--- src/rtl/crc_check_pkg.sv ---
// Shared types and helpers for the CRC result checker.
// Holds the checker FSM encoding and the signature rotate helper.
package crc_check_pkg;

  typedef enum logic [2:0] {
    IDLE,
    RUN,
    DRAIN,
    PASS,
    FAIL
  } chk_state_t;

  // Widest signature the rotate helper supports.
  localparam int ROT_MAX_W = 64;

  // Rotate left by one inside the low w bits of v.
  // Bits at or above w must be zero on entry.
  function automatic logic [ROT_MAX_W-1:0] rotl1(
    input logic [ROT_MAX_W-1:0] v,
    input int                   w
  );
    logic [ROT_MAX_W-1:0] mask;
    logic [ROT_MAX_W-1:0] wrap;
    if (w >= ROT_MAX_W) begin
      mask = '1;
    end else begin
      mask = (ROT_MAX_W'(1) << w) - ROT_MAX_W'(1);
    end
    wrap = v >> (w - 1);
    return ((v << 1) | wrap) & mask;
  endfunction

endpackage

--- src/rtl/crc_result_checker_sig.sv ---
// Running signature register for the CRC result checker.
// Folds each accepted CRC as sig = rotl1(sig) ^ din.
module crc_sig_accum
  import crc_check_pkg::*;
#(
  parameter int W = 32
) (
  input  logic         clk,
  input  logic         rst,
  input  logic         en,
  input  logic [W-1:0] din,
  output logic [W-1:0] sig
);

  logic [W-1:0] sig_q;
  logic [W-1:0] sig_d;

  // Width-fixed wrapper around the package rotate.
  function automatic logic [W-1:0] rot(
    input logic [W-1:0] v
  );
    logic [ROT_MAX_W-1:0] r;
    r = rotl1(ROT_MAX_W'(v), W);
    return r[W-1:0];
  endfunction

  // Next signature: fold din when enabled.
  always_comb begin
    sig_d = sig_q;
    if (en) begin
      sig_d = rot(sig_q) ^ din;
    end
  end

  // Signature register, cleared by reset.
  always_ff @(posedge clk) begin
    if (rst) begin
      sig_q <= '0;
    end else begin
      sig_q <= sig_d;
    end
  end

  assign sig = sig_q;

endmodule

--- config.mk ---
export PLATFORM = asap7
export DESIGN_NAME = crc_sig_accum
export DESIGN_NICKNAME = d
export VERILOG_FILES = /design/src/rtl/crc_check_pkg.sv /design/src/rtl/crc_result_checker_sig.sv
export SDC_FILE = /design/constraint.sdc
export NUM_CORES = 1
export LEC_CHECK = 0
export BUFFER_PORTS_ARGS = -buffer_cell BUFx2_ASAP7_75t_R
export CAP_MARGIN = 10
export CORE_MARGIN = 3
export CORE_UTILIZATION = 40
export CORNER = BC
export CTS_CLUSTER_DIAMETER = 15
export CTS_CLUSTER_SIZE = 10
export DETAILED_ROUTE_END_ITERATION = 7
export HOLD_SLACK_MARGIN = 5.0
export SYNTH_ARGS = -nofsm -noshare
export SYNTH_HDL_FRONTEND = slang
export SYNTH_SLANG_ARGS = --single-unit
--- constraint.sdc ---
# times in ps, capacitances in fF
create_clock -name clk -period 180 [get_ports clk]
set_clock_uncertainty 10 [all_clocks]
set_input_delay 45 -clock clk [delete_from_list [all_inputs] [get_ports clk]]
set_output_delay 45 -clock clk [all_outputs]
set_load 0.5 [all_outputs]
# ---- Word-level counts from Yosys, hierarchy flattened
# Index checks and enable logic that the tools add are counted.
dict set report totals {
  reg_bits 32
  in_bits 35
  wordCells 3
  out_inout_bits 32
}
dict set report op_classes {
  bitwise 2
}
# operator count
set ops {}
lappend ops {{32-bit by 1-bit OR with 32-bit output} 1}
lappend ops {{32-bit XOR} 1}

# ---- Logic depth before layout (Yosys ltp)
# Gate-level depths: netlist (run 1).
dict set report depth {
  depth_word 2
  mapped_depth 4
  mapped_depth_nobuf 2
}

# ---- Least setup slack after synthesis (run 1)
# OpenSTA, ideal clock, no wires.
dict set report synth_path {
  path_type {input-to-reg}
  from {input port en}
  to {register sig_q[0], in the netlist sig[0]}
  path_stages 4
  arrival_time_ps 106.8
  n_path_buf 2
  path_slack_ps 48.1
  setup_time_ps 15.2
  required_ps 154.8
  cell_sequence {BUFx6f BUFx12f NOR3x1 AO31x2}
}
# element line_no
set synth_rtl {}
lappend synth_rtl {{start: declaration} crc_result_checker_sig.sv:10} ;# input logic en,
lappend synth_rtl {{end signal: assignment} crc_result_checker_sig.sv:40} ;# sig_q <= sig_d;
lappend synth_rtl {{end: declaration} crc_result_checker_sig.sv:15} ;# logic [W-1:0] sig_q;

# ---- Final worst setup path (run 1)
dict set report layout_path {
  from {register sig_q[31], in the netlist sig[31]}
  to {output port sig[31]}
}
# element line_no
set layout_rtl {}
lappend layout_rtl {{end: declaration} crc_result_checker_sig.sv:12} ;# output logic [W-1:0] sig
# No word-level cell between the ends.

==> impl_metrics.env, run 1 <==
export IMPL_utilization=0.504
export IMPL_cts_resized=0
export IMPL_peakVddDrop_v=0.00352
export IMPL_ant_nets=0
export IMPL_worstRegToRegCells=2
export IMPL_vias=1677
export IMPL_wl_um=593
export IMPL_fill_cells=398
export IMPL_grt_max_degree=21
export IMPL_rows=31
export IMPL_slowest_stage="DFFHQNx1"
export IMPL_syn2layout_area_growth_pct=18.7
export IMPL_io_pins=67
export IMPL_synth_distinct_cells=9
export IMPL_start_util=0.425
export IMPL_fmax_ghz=6.00
export IMPL_gr_total_overflow=0
export IMPL_crit_arrival_ps=112
export IMPL_max_cap_violations=0
export IMPL_dr_pass1_iters=2
export IMPL_tightestPinTransition_ps=49.2
export IMPL_critPathMaxStageDelay_ps=49
export IMPL_fin_crit_sh=0.925
export IMPL_dp_slack_ps=24.5
export IMPL_drc_errors=0
export IMPL_pwr_share_seq=0.484
export IMPL_portBuffers=66
export IMPL_wl_per_cell_um=1.93
export IMPL_grt_pass1_vias=1662
export IMPL_gp_congestion=0.505
export IMPL_dieArea_um2=220
export IMPL_yosysWarnings=1
export IMPL_clkTransAtPathRegs_ps=23
export IMPL_hold_depth=3
export IMPL_fin_nets=280
export IMPL_whs_endpoint="sig[28]"
export IMPL_crit_required_ps=125
export IMPL_path_cells="INVx1, BUFx2"
export IMPL_run_status="finished, final reports clean"
export IMPL_worstSetupPathType="reg -> out"
export IMPL_synth_seq_cells=32
export IMPL_clkLatencyLatePin_ps=36
export IMPL_worstSetupStartpointType="flip-flop"
export IMPL_cts_tree="built"
export IMPL_min_period_ps=167
export IMPL_setup_viol=0
export IMPL_power_switching_mw=0.196
export IMPL_swShare=0.288
export IMPL_p_int_mw=0.484
export IMPL_diodes=0
export IMPL_hold_path_class="in -> reg"
export IMPL_rsz0062_at_grt="false"
export IMPL_end_kind="output port"
export IMPL_cts_buffers_inserted=5
export IMPL_clock_sinks=32
export IMPL_synth_cells=175
export IMPL_crit_path_max_fanout=3
export IMPL_die_y_um=14.8
export IMPL_hold_start="rst"
export IMPL_grt_usage=0.0339
export IMPL_slew_viol_final=0
export IMPL_placeableCoreArea_um2=73.2
export IMPL_root_buffer="BUFx2"
export IMPL_comb_power_share=0.291
export IMPL_htree_levels=2
export IMPL_rr_endpoint="sig[23]"
export IMPL_drt_iter0_drc=15
export IMPL_postCtsSetupRepairBufs=0
export IMPL_r2r_start="sig[22]"
export IMPL_p_leak_nw=19.4
export IMPL_p_per_area_nw_per_um2=18400
export IMPL_clockBufferDepth=2
export IMPL_postLayoutSetupSlackWorst_ps=13.4
export IMPL_cts_hold_buf=0
export IMPL_fp_dieW_um=14.8
export IMPL_slew_headroom=0.846
export IMPL_drive_gt1_frac=0.610
export IMPL_place_hpwl_um=493
export IMPL_viasPerCell=5.44
export IMPL_syn_num_nets=210
export IMPL_rrSetupSlack_ps=72
export IMPL_tns_ps=0
export IMPL_syn_area_um2=31.1
export IMPL_syn_area_per_cell_um2=0.178
export IMPL_grt_pass1_wl_um=900
export IMPL_largest_reg_flops=32
export IMPL_ys_seq_area_frac=0.300
export IMPL_hold_viol_final=0
export IMPL_power_frac_clock=0.225
worst max-delay path by stage:
stage                     startpoint      end  slack, ps
after floorplan                   en   sig[0]         48
after global placement            en  sig[25]         25
after detailed placement          en  sig[26]         24
after CTS                    sig[31]  sig[31]         13
after global routing         sig[29]  sig[29]          7
final                        sig[31]  sig[31]         13
cells in the final DEF (no fill, tap or decap):
cell	Yosys	final
INVx3	1	1
XNOR2x2	32	32
NOR3x1	32	32
BUFx3	3	8
BUFx4f	0	1
BUFx2	0	73
INVx1	32	32
DFFHQNx1	32	32
BUFx6f	5	3
AO31x2	32	32
power by group through the flow:
stage               registers, mW  logic [mW]  clock network [mW]
global route                0.331       0.209               0.165
CTS                         0.330       0.202               0.157
finish                      0.329       0.198               0.153
floorplan                   0.336       0.161                   0
global placement            0.340       0.201                   0
detailed placement          0.339       0.202                   0
synth_stat cells:
| master | number | share of area |
|---|---|---|
| NOR3x1 | 32 | 0.17 |
| XNOR2x2 | 32 | 0.17 |
| DFFHQNx1 | 32 | 0.30 |
| INVx1 | 32 | 0.045 |
| BUFx12f | 6 | 0.051 |
| INVx3 | 1 | 0.0023 |
| AO31x2 | 32 | 0.24 |
| BUFx3 | 3 | 0.0084 |
| BUFx6f | 5 | 0.023 |
critical path, delay by kind of cell (launching register included):
family,cells,cell delay [ps]
buffers and inverters,2,24
flip-flops,1,49
area by class of cell:
cell class,count,area (um2),area share
sequential,32,9.33,0.253
tap,62,1.81,0.0490
inverter,33,1.47,0.0399
multi-input combinational,96,17.7,0.480
clock buffer,8,0.627,0.0170
timing repair buffer,77,5.95,0.161
stage by stage:
step	cell area, um2	total power [mW]	hold slack (ps)	std cells
floorplan	31.1	0.497	39.3	175
global placement	36.3	0.541	41.6	300
detailed placement	36.3	0.541	41.8	300
CTS	36.9	0.689	24.4	308
global route	36.9	0.706	23.4	308
finish	36.9	0.681	25.7	308
cell families (layout without fill, tap and decap cells):
group	count (synthesis)	count (layout)	synth area share
simple gates	32	32	0.165
flops	32	32	0.300
buf+inv	47	118	0.130
xor+xnor	32	32	0.165
compound gates	32	32	0.240
routing by layer:
| metal | global-route usage | wire (um) | up-vias |
|---|---|---|---|
| M7 | 0 | 0 | - |
| M6 | 0 | 0 | 0 |
| M5 | 0.0200 | 57 | 0 |
| M4 | 0.0353 | 106 | 36 |
| M3 | 0.0512 | 214 | 82 |
| M2 | 0.0644 | 214 | 846 |
| M1 | - | - | 713 |
(Power assumes the default switching activity.)
==> inputs of run 2 (changes only) <==
==> constraint.sdc (replaced) <==
# times in ps, capacitances in fF
create_clock -name clk -period 160 [get_ports clk]
set_clock_uncertainty 10 [all_clocks]
set_input_delay 40 -clock clk [delete_from_list [all_inputs] [get_ports clk]]
set_output_delay 40 -clock clk [all_outputs]
set_load 0.5 [all_outputs]
==> run 2 against run 1 <==
Against the previous run: core utilization grew 4.7 points; non-clock buffer count rose by 38; clock power rose by 14%; critical endpoint is now sig[28]; hold slack lost 3.7 ps; flip-flop and latch count did not move; power up 20%; routed wire length rose by 8.1%; sequential power rose by 7.6%; final area rose by 9.4%; combinational power is 45% higher; critical path depth did not move; count of clock-buffer cells in the layout is 1 lower.
==> impl_metrics.env, run 2 (synthesis gave the netlist of run 1 again) <==
export IMPL_run_status="finished, final reports clean"
export IMPL_m4RoutedLength_um=100
export IMPL_root_buffer="BUFx2"
export IMPL_power_switching_mw=0.234
export IMPL_drt_iter0_drc=3
export IMPL_tightestPinTransition_ps=43.3
export IMPL_wl_um=641
export IMPL_cts_tree="built"
export IMPL_fp_dieW_um=14.8
export IMPL_crit_arrival_ps=104
export IMPL_crit_required_ps=110
export IMPL_max_cap_violations=0
export IMPL_worstSetupPathType="reg -> out"
export IMPL_placed_area_um2=36.6
export IMPL_grt_usage=0.0348
export IMPL_rows=31
export IMPL_swShare=0.287
export IMPL_slew_viol_final=0
export IMPL_fin_nets=318
export IMPL_rsz0062_at_grt="false"
export IMPL_critPathMaxStageDelay_ps=45
export IMPL_clkTransAtPathRegs_ps=22
export IMPL_power_mw=0.816
export IMPL_diodes=0
export IMPL_htree_levels=2
export IMPL_fmax_ghz=6.49
export IMPL_dr_wl_m3_um=241
export IMPL_clkLatencyLatePin_ps=37
export IMPL_fin_crit_sh=0.963
export IMPL_drc_errors=0
export IMPL_syn2layout_area_growth_pct=29.9
export IMPL_final_common_cell="BUFx2"
export IMPL_slowest_stage="DFFHQNx1"
export IMPL_wl_per_cell_um=1.86
export IMPL_viasPerCell=5.35
export IMPL_min_period_ps=154
export IMPL_dr_pass1_iters=4
export IMPL_gr_total_overflow=0
export IMPL_p_int_mw=0.582
export IMPL_p_leak_nw=23.9
export IMPL_peakVddDrop_v=0.00526
export IMPL_power_frac_clock=0.214
export IMPL_p_per_area_nw_per_um2=20200
export IMPL_stdcell_count=345
export IMPL_final_cell_mix="71 x BUFx2, 43 x BUFx3"
export IMPL_portBuffers=66
export IMPL_die_y_um=14.8
export IMPL_clock_sinks=32
export IMPL_slew_headroom=0.865
export IMPL_cts_buffers_inserted=5
export IMPL_vias=1845
export IMPL_pwr_share_seq=0.433
export IMPL_place_hpwl_um=505
export IMPL_crit_path_max_fanout=3
export IMPL_cts_resized=0
export IMPL_placedCellCount=301
export IMPL_routed_top_layer="M5"
export IMPL_comb_power_share=0.353
export IMPL_worstSetupStartpointType="flip-flop"
export IMPL_largest_reg_flops=32
export IMPL_hold_path_class="in -> reg"
export IMPL_drive_gt1_frac=0.661
export IMPL_dieArea_um2=220
export IMPL_grt_pass1_wl_um=938
export IMPL_ant_nets=0
export IMPL_path_cells="INVx1, BUFx2"
export IMPL_io_pins=67
export IMPL_start_util=0.425
export IMPL_clockBufferDepth=2
export IMPL_tns_ps=0
export IMPL_grt_pass1_vias=1770
export IMPL_placeableCoreArea_um2=73.2
export IMPL_drt_m2_wl_um=238
export IMPL_gp_congestion=0.513
export IMPL_hold_viol_final=0
export IMPL_design_area_um2=40.4
export IMPL_grt_max_degree=20
export IMPL_setup_viol=0
export IMPL_end_kind="output port"
[run 2: changes by cell type in the layout (fill, tap and decap cells not counted)]
cell | previous run | this run
BUFx6f | 3 | 6
BUFx4f | 1 | 2
BUFx2 | 73 | 71
BUFx3 | 8 | 43
[run 2: critical path, delay by kind of cell, from the launching register on]
kind,cells,cell delay [ps]
buffers and inverters,2,23
flip-flops,1,45
[run 2: final cells by class]
cell class | count | area, um2
Clock buffer | 7 | 0.598
Multi-Input combinational cell | 96 | 17.7
Sequential cell | 32 | 9.33
Inverter | 33 | 1.47
Timing Repair Buffer | 115 | 9.45
Tap cell | 62 | 1.81
Fill cell | 382 | 32.8
[run 2: power by group through the flow]
stage / clock network, mW / registers, mW / logic (mW)
after floorplan: 0 / 0.378 / 0.181
after global placement: 0 / 0.382 / 0.229
after detailed placement: 0 / 0.381 / 0.230
after CTS: 0.178 / 0.360 / 0.265
after global routing: 0.187 / 0.355 / 0.302
final: 0.174 / 0.354 / 0.288
[run 2: what timing repair did]
| item | in CTS | in global routing |
|---|---|---|
| hold endpoints to repair | 0 | 0 |
| setup endpoints to repair | 19 | 13 |
| hold buffers | 0 | 0 |
| setup buffers | 19 | 18 |
[run 2: layer usage]
metal  vias up  GRT usage
M6           0          0
M5           0     0.0198
M7           -          0
M2         934     0.0653
M4          36     0.0328
M1         788          -
M3          87     0.0565
[run 2: worst paths after layout]
check               start      end  slack [ps]  depth (start not counted)
setup / recovery  sig[28]  sig[28]           6                          2
hold / removal     din[3]   sig[3]          22                          3
setup reg to reg  sig[31]   sig[0]          45                          3
hold reg to reg   sig[14]  sig[14]          50                          3
[run 2: stage by stage]
step / setup slack [ps] / util / hold slack (ps)
floorplan: 33.1 / - / 39.3
global placement: 14.9 / 0.499 / 41.1
detailed placement: 14.3 / 0.499 / 41.6
CTS: 0.0807 / 0.530 / 21.1
global route: 0.105 / 0.552 / 19.4
finish: 5.85 / 0.552 / 22.0
==> inputs of run 3 (changes only) <==
--- a/config.mk
+++ b/config.mk
@@ -14,6 +14,7 @@
 export CTS_CLUSTER_SIZE = 10
 export DETAILED_ROUTE_END_ITERATION = 7
 export HOLD_SLACK_MARGIN = 5.0
+export REMOVE_ABC_BUFFERS = 1
 export SYNTH_ARGS = -nofsm -noshare
 export SYNTH_HDL_FRONTEND = slang
 export SYNTH_SLANG_ARGS = --single-unit
==> run 3 against run 2 <==
Against the previous run: setup slack worse by 2.7 ps; die area unchanged; sequential share of layout area rose by 0.10 points; critical path type unchanged; count of clock-buffer cells in the layout up 1; global-route usage grew 0.069 points.
==> impl_metrics.env, run 3 (synthesis gave the netlist of run 1 again) <==
export IMPL_run_status="finished, final reports clean"
export IMPL_setup_viol=0
export IMPL_dr_pass1_iters=4
export IMPL_clkLatencyLatePin_ps=37
export IMPL_hold_path_class="in -> reg"
export IMPL_wl_um=655
export IMPL_slew_viol_final=0
export IMPL_grt_max_degree=25
export IMPL_hold_viol_final=0
export IMPL_clock_sinks=32
export IMPL_crit_arrival_ps=107
export IMPL_p_leak_nw=23.7
export IMPL_design_area_um2=40.2
export IMPL_drc_errors=0
export IMPL_clkTransAtPathRegs_ps=22
export IMPL_placed_area_um2=36.4
export IMPL_cts_tree="built"
export IMPL_diodes=0
export IMPL_root_buffer="BUFx2"
export IMPL_final_cell_mix="69 x BUFx2, 44 x BUFx3"
export IMPL_rsz0062_at_grt="true"
export IMPL_fin_nets=315
export IMPL_multi_input_area_um2=17.7
export IMPL_place_hpwl_um=515
export IMPL_ff_latch_area_um2=9.33
export IMPL_slew_headroom=0.848
export IMPL_grt_usage=0.0355
export IMPL_clockBufferDepth=2
export IMPL_pwr_share_seq=0.436
export IMPL_max_cap_violations=0
export IMPL_worstSetupStartpointType="flip-flop"
export IMPL_viasPerCell=5.36
export IMPL_fmax_ghz=6.37
export IMPL_p_int_mw=0.582
export IMPL_swShare=0.285
export IMPL_cts_buffers_inserted=5
export IMPL_fill_cells=379
export IMPL_crit_required_ps=110
export IMPL_power_switching_mw=0.232
export IMPL_tightestPinTransition_ps=48.8
export IMPL_cts_hold_buf=0
export IMPL_placeableCoreArea_um2=73.2
export IMPL_power_frac_clock=0.213
export IMPL_rows=31
export IMPL_dieArea_um2=220
export IMPL_largest_reg_flops=32
export IMPL_min_period_ps=157
export IMPL_ant_nets=0
export IMPL_crit_path_max_fanout=3
export IMPL_end_kind="output port"
export IMPL_p_per_area_nw_per_um2=20200
export IMPL_worstSetupPathType="reg -> out"
export IMPL_gr_total_overflow=0
export IMPL_die_y_um=14.8
export IMPL_grt_pass1_vias=1763
export IMPL_fp_dieW_um=14.8
export IMPL_grt_pass1_wl_um=954
export IMPL_portBuffers=66
export IMPL_gp_congestion=0.502
export IMPL_peakVddDrop_v=0.00537
export IMPL_wl_per_cell_um=1.91
export IMPL_io_pins=67
export IMPL_final_common_cell="BUFx2"
export IMPL_start_util=0.425
export IMPL_drt_iter0_drc=35
export IMPL_drive_gt1_frac=0.658
export IMPL_vias=1840
export IMPL_power_mw=0.814
export IMPL_comb_power_share=0.351
export IMPL_fin_crit_sh=0.981
export IMPL_syn2layout_area_growth_pct=29.3
export IMPL_htree_levels=2
-- run 3: final timing paths --
kind / start / slack [ps] / end / cells past startpoint
worst max-delay path: sig[19] / 3 / sig[19] / 2
worst min-delay path: din[19] / 22 / sig[19] / 3
worst max register to register: sig[10] / 43 / sig[11] / 3
worst min register to register: sig[15] / 44 / sig[15] / 2
-- run 3: critical path, stage by stage, from the launching register on --
cell and delay [ps]:
DFFHQNx1 47, INVx1 10, BUFx3 13
-- run 3: power by group through the flow --
stage / clock, mW / combinational (mW) / sequential (mW)
final: 0.173 / 0.286 / 0.355
after global routing: 0.186 / 0.300 / 0.357
after detailed placement: 0 / 0.228 / 0.382
after CTS: 0.176 / 0.260 / 0.361
after floorplan: 0 / 0.133 / 0.378
after global placement: 0 / 0.227 / 0.383
-- run 3: per-layer routing --
metal	up-vias	routed length (um)	track usage
M1	783	-	-
M2	939	251	0.0717
M3	89	234	0.0511
M4	29	124	0.0379
M5	0	45	0.0185
M6	0	0	0
M7	-	0	0
-- run 3: through the flow --
step | cells | setup TNS, ps | hold slack (ps) | setup slack (ps) | util
after floorplan | 161 | 0 | 31.8 | 37.1 | -
after global placement | 299 | 0 | 41.7 | 13.9 | 0.497
after detailed placement | 299 | 0 | 41.7 | 12.8 | 0.497
after CTS | 324 | 0 | 21.3 | 0.0982 | 0.526
after global routing | 343 | -6.19 | 19.6 | -3.11 | 0.549
final | 343 | 0 | 22.2 | 3.12 | 0.549
-- run 3: final cells by class --
type                            instances  share of cell area
Sequential cell                        32               0.232
Clock buffer                            8              0.0156
Multi-Input combinational cell         96               0.441
Inverter                               33              0.0366
Timing Repair Buffer                  112               0.230
Tap cell                               62              0.0450
-- run 3: repair_timing --
item,CTS,global route
setup endpoints to repair,18,15
hold endpoints to repair,0,0
setup buffers,17,19
resized for setup,1,3
